**config.mk**
```make
export PLATFORM = ihp-sg13g2
export DESIGN_NAME = updown_bcd_source
export DESIGN_NICKNAME = d
export VERILOG_FILES = /design/src/rtl/updown_bcd_source.sv
export SDC_FILE = /design/constraint.sdc
export NUM_CORES = 1
export LEC_CHECK = 0
export BUFFER_PORTS_ARGS = -buffer_cell sg13g2_buf_2
export CORE_MARGIN = 20
export CORE_UTILIZATION = 50
export CTS_BUF_LIST = sg13g2_buf_4
export DETAILED_ROUTE_END_ITERATION = 8
export PLACE_DENSITY_LB_ADDON = 0.1
export SYNTH_ARGS = -nofsm -noshare
export SYNTH_HDL_FRONTEND = slang
export SYNTH_SLANG_ARGS = --single-unit
```
**constraint.sdc**
```tcl
create_clock -name clk -period 3.2 [get_ports clk]
set_clock_uncertainty 0.15 [all_clocks]
set_input_delay 0.16 -clock clk [delete_from_list [all_inputs] [get_ports clk]]
set_output_delay 0.16 -clock clk [all_outputs]
set_load 0.005 [all_outputs]
```
**src/rtl/updown_bcd_source.sv**
```systemverilog
// Button-driven up/down/clear counter feeding the BCD display wrapper.
// Raw buttons are synchronised, debounced and edge-detected before they touch the count.
module updown_bcd_source #(
  parameter int NBITS     = 7,
  parameter int MAXVAL    = 99,
  parameter int DB_CYCLES = 50000,
  parameter int WRAP      = 1
) (
  input  logic             clk,
  input  logic             rst,
  input  logic             btn_up,
  input  logic             btn_down,
  input  logic             btn_clr,
  output logic [NBITS-1:0] value,
  output logic             changed
);

  localparam int CW = (DB_CYCLES > 1) ? $clog2(DB_CYCLES) : 1;
  localparam logic [CW-1:0]    CNT_LAST = CW'(DB_CYCLES - 1);
  localparam logic [NBITS-1:0] MAX_V    = NBITS'(MAXVAL);

  // Button index: 0 = up, 1 = down, 2 = clear.
  logic [2:0]         s1_q, s2_q;
  logic [2:0]         lvl_q, lvl_d;
  logic [2:0]         prev_q;
  logic [2:0][CW-1:0] cnt_q, cnt_d;
  logic [2:0]         press;

  logic [NBITS-1:0]   value_q, value_d;
  logic               changed_q, changed_d;

  // Debounce: the level follows s2 only after DB_CYCLES consecutive differing samples.
  always_comb begin
    lvl_d = lvl_q;
    cnt_d = '0;
    for (int i = 0; i < 3; i++) begin
      if (s2_q[i] != lvl_q[i]) begin
        if (cnt_q[i] == CNT_LAST) begin
          lvl_d[i] = s2_q[i];
        end else begin
          cnt_d[i] = cnt_q[i] + 1'b1;
        end
      end
    end
  end

  assign press = lvl_q & ~prev_q;

  always_comb begin
    value_d   = value_q;
    changed_d = 1'b0;
    if (press[2]) begin
      value_d   = '0;
      changed_d = 1'b1;
    end else if (press[0] && press[1]) begin
      changed_d = 1'b0;
    end else if (press[0]) begin
      if (value_q < MAX_V) begin
        value_d   = value_q + 1'b1;
        changed_d = 1'b1;
      end else if (WRAP != 0) begin
        value_d   = '0;
        changed_d = 1'b1;
      end
    end else if (press[1]) begin
      if (value_q != '0) begin
        value_d   = value_q - 1'b1;
        changed_d = 1'b1;
      end else if (WRAP != 0) begin
        value_d   = MAX_V;
        changed_d = 1'b1;
      end
    end
  end

  always_ff @(posedge clk) begin
    if (!rst) begin
      s1_q      <= '0;
      s2_q      <= '0;
      lvl_q     <= '0;
      prev_q    <= '0;
      cnt_q     <= '0;
      value_q   <= '0;
      changed_q <= 1'b0;
    end else begin
      s1_q      <= {btn_clr, btn_down, btn_up};
      s2_q      <= s1_q;
      lvl_q     <= lvl_d;
      prev_q    <= lvl_q;
      cnt_q     <= cnt_d;
      value_q   <= value_d;
      changed_q <= changed_d;
    end
  end

  assign value   = value_q;
  assign changed = changed_q;

endmodule

```
==> results.yml, run 1 <==
yosys:
  yosys_warnings: 1
  synth-simple-area-share_pct: 27.3
  synthTopCellsByArea: "dfrbpq_1 54%, nor2_1 7.6%, xor2_1 6.3%, xnor2_1 4.9%, nand2_1 4.2%"
  synth_area_mm2: 0.00622
  synthMuxAreaShare_pct: 1.75
  synth.avg_cell_area_um2: 17.0
  ys_types: 25
  synth_xor_area_share_pct: 11.2
  synth-compound-area-share_pct: 3.61
  synth_top_area_cell: "dfrbpq_1"
  syn_inst: 367
  synth_comb_area_leader: "simple AND/OR/NAND/NOR gates"
  yosysTopAreaCellShare_pct: 53.5
  synth.yosys.seq_area_share_pct: 53.5
  synth-seq-cells: 68
sta:
  setup_slack_ns: 1.64
  worst_pin_slew_ns: 0.349
  relSlewSlack_pct: 86.1
  post-route-period-util_pct: 48.7
  rsz0062_at_grt: "no"
  drv_fanout: 1
  setup_tns_ns: 0
  setup_violations: 0
  layout_min_cycle_time_ns: 1.56
  slew_viol_final: 0
  hold_violations: 0
  max_freq_mhz: 641
floorplan:
  io_pins: 13
  die_area_mm2: 0.0230
  num_tap_cells: 0
  core_mm2: 0.0118
  initial_core_util_pct: 52.8
  die_h_um: 152
  core.rowCount: 28
  die_w_um: 152
worst_setup_path:
  rrSetupSlack_ns: 1.64
  worst_path_largest_cell_delay_ns: 0.30
  r2r_start: "cnt_q[32]"
  cp.arrival_ns: 1.58
  path_max_fanout: 8
  reg2reg_depth: 6
  required_ns: 3.22
  crit_start: "cnt_q[32]"
  slowest_stage: "nand4_1"
  r2r-end: "cnt_q[45]"
  cp-end-kind: "register"
  cp_cell_sequence: "nand4_1 -> nor4_1 -> nand3_1 -> nand2b_1 -> buf_1 -> nor2_1"
  startpoint_type: "register"
  crit_type: "register to register"
clocking:
  clk_latency_ns: 0.28
  root_buffer: "buf_4"
  clock-sinks: 68
  clockBufferDepth: 2
  cts-resized-gates: 0
  cts.htree.levels: 4
  clk_pin_slew_ns: 0.04
  tritoncts: "done"
  cts_buffers: 17
placement:
  hpwl_mm: 6.07
  port_buffers: 12
  gp_congestion: 0.486
  place_ws_ns: 1.64
power_and_ir_drop:
  powerDensity_mw_per_mm2: 219
  p_leak_nw: 304
  power_mw: 1.59
  peakVddDrop_uv: 3090
final_layout:
  final_cell_mix: "68 x dfrbpq_1, 68 x tiehi, 65 x nor2_1, 36 x nand2_1"
  diodes: 0
  final_nets: 478
  drive_above_1_share_pct: 6.63
  areaGrowthSynthToFinish_pct: 16.4
route:
  num_vias: 2543
  wl_per_cell_um: 17.4
  antenna_left: 0
  dr.pass1.iters: 4
  drt-initial-drc-count: 162
  viasPerCell: 5.27
  wl_mm: 8.40
  drcViolationCount: 0
outcome:
  violations: "fanout limit"
  status: "finished, violations left"
global_routing:
  grt_use_total_pct: 5.26
  antenna_found_initial: 0
  grt_first_pass_wirelength_mm: 14.2
  grt_pass1_vias: 2596
  grt.overflow.total: 0
  grt_max_degree: 17
worst_hold_path:
  min_to: "s2_q[0]"
  min_from: "s1_q[0]"
  hp-class: "register to register"
  whs_path_depth: 1
run:
  max_cap_viol_count: 0
-- critical path, delay by kind of cell (launching register included) --
family	cells	cell delay, ns
buffers and inverters	1	0.19
DFF	1	0.23
and+or+nand+nor	5	0.88
-- power breakdown --
| part | switching [mW] | internal, mW |
|---|---|---|
| combinational | 0.0167 | 0.00863 |
| clock | 0.203 | 0.204 |
| sequential | 0.00156 | 1.15 |
-- cell families (layout without fill, tap and decap cells) --
family                 count (synthesis)  after routing
AND/OR/NAND/NOR                      197            197
other                                  1             68
XOR/XNOR                              48             48
buffers and inverters                 25             74
multiplexers                           6              6
flip-flops                            68             68
AO/OA/AOI/OAI                         22             22
-- final cells by class --
type	instances	area (um2)
Fill cell	646	4540
Sequential cell	68	3330
Multi-Input combinational cell	273	2730
Tie cell	68	494
Timing Repair Buffer	30	294
Clock buffer	17	247
Inverter	15	81.6
Clock inverter	12	65.3
-- stage by stage --
step	util [%]	hold WS [ns]	instance area, um2	std cells
final	61.5	0.112	7240	483
after global routing	61.5	0.124	7240	483
after CTS	61.5	0.119	7240	483
after detailed placement	58.0	0.106	6830	448
after global placement	58.0	0.102	6830	448
after floorplan	-	0.0990	6710	434
-- per-layer routing --
metal | up-vias | track usage [%] | routed length, um | part of all wire, %
Metal5 | - | 0 | 0 | 0
Metal4 | 0 | 0 | 177 | 2.1
Metal3 | 34 | 7.79 | 3460 | 41
Metal2 | 1068 | 14.0 | 4760 | 57
Metal1 | 1441 | - | - | -
-- registers in the layout, indices dropped and copies added, names as in the netlist --
| name | flops |
|---|---|
| changed | 1 |
| cnt_q | 48 |
| lvl_q | 3 |
| prev_q | 3 |
| s1_q | 3 |
| s2_q | 3 |
| value | 7 |
-- worst max path at each step --
| stage | to | depth (start not counted) |
|---|---|---|
| after global routing | cnt_q[43] | 6 |
| after CTS | cnt_q[45] | 6 |
| after detailed placement | cnt_q[45] | 6 |
| final | cnt_q[45] | 6 |
| after global placement | cnt_q[45] | 6 |
| after floorplan | cnt_q[47] | 5 |
-- cell usage after synthesis --
| library cell | instances |
|---|---|
| dfrbpq_1 | 68 |
| nor2_1 | 65 |
| nand2_1 | 36 |
| xor2_1 | 27 |
| and2_1 | 21 |
| xnor2_1 | 21 |
| nand3_1 | 20 |
| nand4_1 | 16 |
| inv_1 | 15 |
| nor4_1 | 11 |
| buf_1 | 10 |
| a21oi_1 | 9 |
| nand2b_1 | 9 |
| nor3_1 | 9 |
| o21ai_1 | 7 |
| mux2_1 | 6 |
| a221oi_1 | 4 |
| or3_1 | 3 |
| a22oi_1 | 2 |
| nor2b_1 | 2 |
| nor4_2 | 2 |
| and3_1 | 1 |
| and4_1 | 1 |
| nor2_2 | 1 |
| tiehi | 1 |
-- what timing repair did --
item                                    CTS  global route
hold endpoints to repair                  6             0
hold buffers                              6             0
endpoints found under the setup margin    0             0
setup buffers                             0             0
Note: power is estimated with default switching activity, not from simulation.
==> run 2: changes to the inputs <==
ABC_AREA = 1   (was unset)
clock period = 1.5 ns   (was 3.2 ns; I/O delays follow)
==> run 2 against run 1 <==
Effect of this change:
- power increased by 110%
- largest cell class unchanged
- register-to-register slack got worse by 1.6 ns
- critical path type unchanged
- the flow finishes with violations (fanout limit, setup timing)
- worst setup slack got worse by 1.6 ns
- utilization increased by 2.9 points
- non-clock buffer count increased by 39
==> results.yml, run 2 <==
outcome:
  status: "finished, violations left"
  violations: "fanout limit, setup timing"
sta:
  layout_min_cycle_time_ns: 1.50
  setup_tns_ns: -0.00344
  drv_fanout: 1
  timing.hold.ws_ns: 0.114
  slew_viol_final: 0
  setup_slack_ns: -0.00344
  setup_violations: 1
  max_freq_mhz: 665
  rsz0062_at_grt: "yes"
  hold_violations: 0
  relSlewSlack_pct: 92.5
  post-route-period-util_pct: 100
  worst_pin_slew_ns: 0.187
placement:
  hpwl_mm: 5.96
  place_ws_ns: -0.0201
  port_buffers: 12
  placed_cells: 475
  gp_congestion: 0.461
final_layout:
  instances_no_fill: 540
  seq_area_mm2: 0.00334
  multi_input_area_mm2: 0.00229
  final_cell_mix: "68 x inv_1, 68 x tiehi, 61 x nor2_1, 61 x dfrbpq_1, 46 x nor3_1"
  largest_reg_flops: 48
  diodes: 0
  areaGrowthSynthToFinish_pct: 25.1
  largest-register: "cnt_q"
  fill_cells: 598
  final_nets: 535
  drive_above_1_share_pct: 15.6
  utilization_pct: 64.3
worst_setup_path:
  cpMostUsedCell: "buf_1"
  cp-end-kind: "register"
  startpoint_type: "register"
  required_ns: 1.50
  r2r_start: "cnt_q[32]"
  cp.arrival_ns: 1.50
  crit_start: "cnt_q[32]"
  worst_path_largest_cell_delay_ns: 0.20
  cp_cell_sequence: "nand2_2 -> nor3_2 -> nand4_1 -> buf_1 -> buf_1 -> buf_1 -> buf_1 -> buf_1 -> buf_1 -> buf_2 -> nor2_2 -> nor2_1 -> nor3_1"
  path_max_fanout: 3
  slowest_stage: "dfrbpq_2"
  crit_type: "register to register"
power_and_ir_drop:
  powerDensity_mw_per_mm2: 460
  peakVddDrop_uv: 3750
  p_leak_nw: 282
yosys:
  synth-seq-cells: 68
  synth_top_area_cell: "dfrbpq_1"
  synthTopCellsByArea: "dfrbpq_1 56%, nor2_1 8.4%, nor3_1 7.5%, inv_1 5.4%, nand2_1 4.7%"
  synthTopCellsByCount: "68 x dfrbpq_1, 68 x nor2_1, 59 x inv_1, 49 x nor3_1, 38 x nand2_1"
  synth.avg_cell_area_um2: 15.6
  synth_flop_cell: "dfrbpq_1"
  ys_types: 23
  synth_area_mm2: 0.00591
  yosysTopAreaCellShare_pct: 56.4
  synth.yosys.seq_area_share_pct: 56.4
  syn_inst: 379
  yosys_warnings: 1
floorplan:
  die_w_um: 149
  core.rowCount: 28
  die_h_um: 149
  num_tap_cells: 0
  die_area_mm2: 0.0221
  initial_core_util_pct: 51.4
  io_pins: 13
  core_mm2: 0.0115
clocking:
  cts_buffers: 17
  clock-sinks: 68
  clk_pin_slew_ns: 0.04
  clk_latency_ns: 0.28
  cts.htree.levels: 4
  tritoncts: "done"
  root_buffer: "buf_4"
  clockBufferDepth: 2
route:
  drt-initial-drc-count: 119
  num_vias: 2661
  antenna_left: 0
  viasPerCell: 4.93
  dr.pass1.iters: 4
  wl_mm: 8.49
  drcViolationCount: 0
  wl_per_cell_um: 15.7
global_routing:
  grt_max_degree: 17
  antenna_found_initial: 0
  use_metal2_pct: 13.8
  grt.metal3_usage_pct: 8.22
  grt_use_total_pct: 5.33
  grt.overflow.total: 0
  metal4_usage_pct: 0
  gr-max-usage-layer: "Metal2"
  grt_pass1_vias: 2521
  grt_first_pass_wirelength_mm: 13.5
worst_hold_path:
  min_from: "s1_q[0]"
  hp-class: "register to register"
run:
  max_cap_viol_count: 0
-- run 2: critical path, delay by kind of cell, from the launching register on --
family,cells,cell delay (ns)
buffers and inverters,7,0.49
AND/OR/NAND/NOR,6,0.52
flip-flops,1,0.20
-- run 2: cells by family after synthesis --
family                 count (synthesis)  share of synthesized area, %
XOR/XNOR                               1                         0.246
AO/OA/AOI/OAI                         26                          4.45
flip-flops                            68                          56.4
buffers and inverters                 63                          5.93
AND/OR/NAND/NOR                      220                          32.8
other                                  1                         0.123
-- run 2: final timing paths --
| path | to | depth (start not counted) | slack [ns] |
|---|---|---|---|
| setup / recovery | cnt_q[40] | 13 | -0.003 |
| hold / removal | s2_q[0] | 2 | 0.11 |
| setup reg to reg | cnt_q[40] | 13 | -0.003 |
| hold reg to reg | s2_q[0] | 2 | 0.11 |
-- run 2: cell type report --
class	count	share of cell area, %
sequential	68	45.3
multi-input combinational	247	31.0
timing repair buffer	69	8.38
tie	68	6.68
inverter	59	4.42
clock buffer	17	3.34
clock inverter	12	0.884
-- run 2: where the power goes --
part,switching (mW),internal (mW)
registers,0.00301,2.46
logic,0.0379,0.0205
clock network,0.441,0.436
-- run 2: timing repair --
action	in CTS	in global routing
hold buffers	7	0
gates resized for setup	2	30
cloned	0	0
setup endpoints to repair	4	33
pin swaps	1	8
setup buffers	0	35
endpoints found under the hold margin	13	0
-- run 2: through the flow --
| stage | power [mW] | instance area, um2 |
|---|---|---|
| floorplan | 2.52 | 6390 |
| global placement | 2.53 | 6630 |
| detailed placement | 2.53 | 6630 |
| CTS | 3.42 | 7060 |
| global route | 3.51 | 7390 |
| finish | 3.40 | 7390 |
-- run 2: per-layer routing --
metal,vias up,wire [um]
Metal5,-,0
Metal2,1103,5070
Metal1,1524,-
Metal3,34,3300
Metal4,0,120
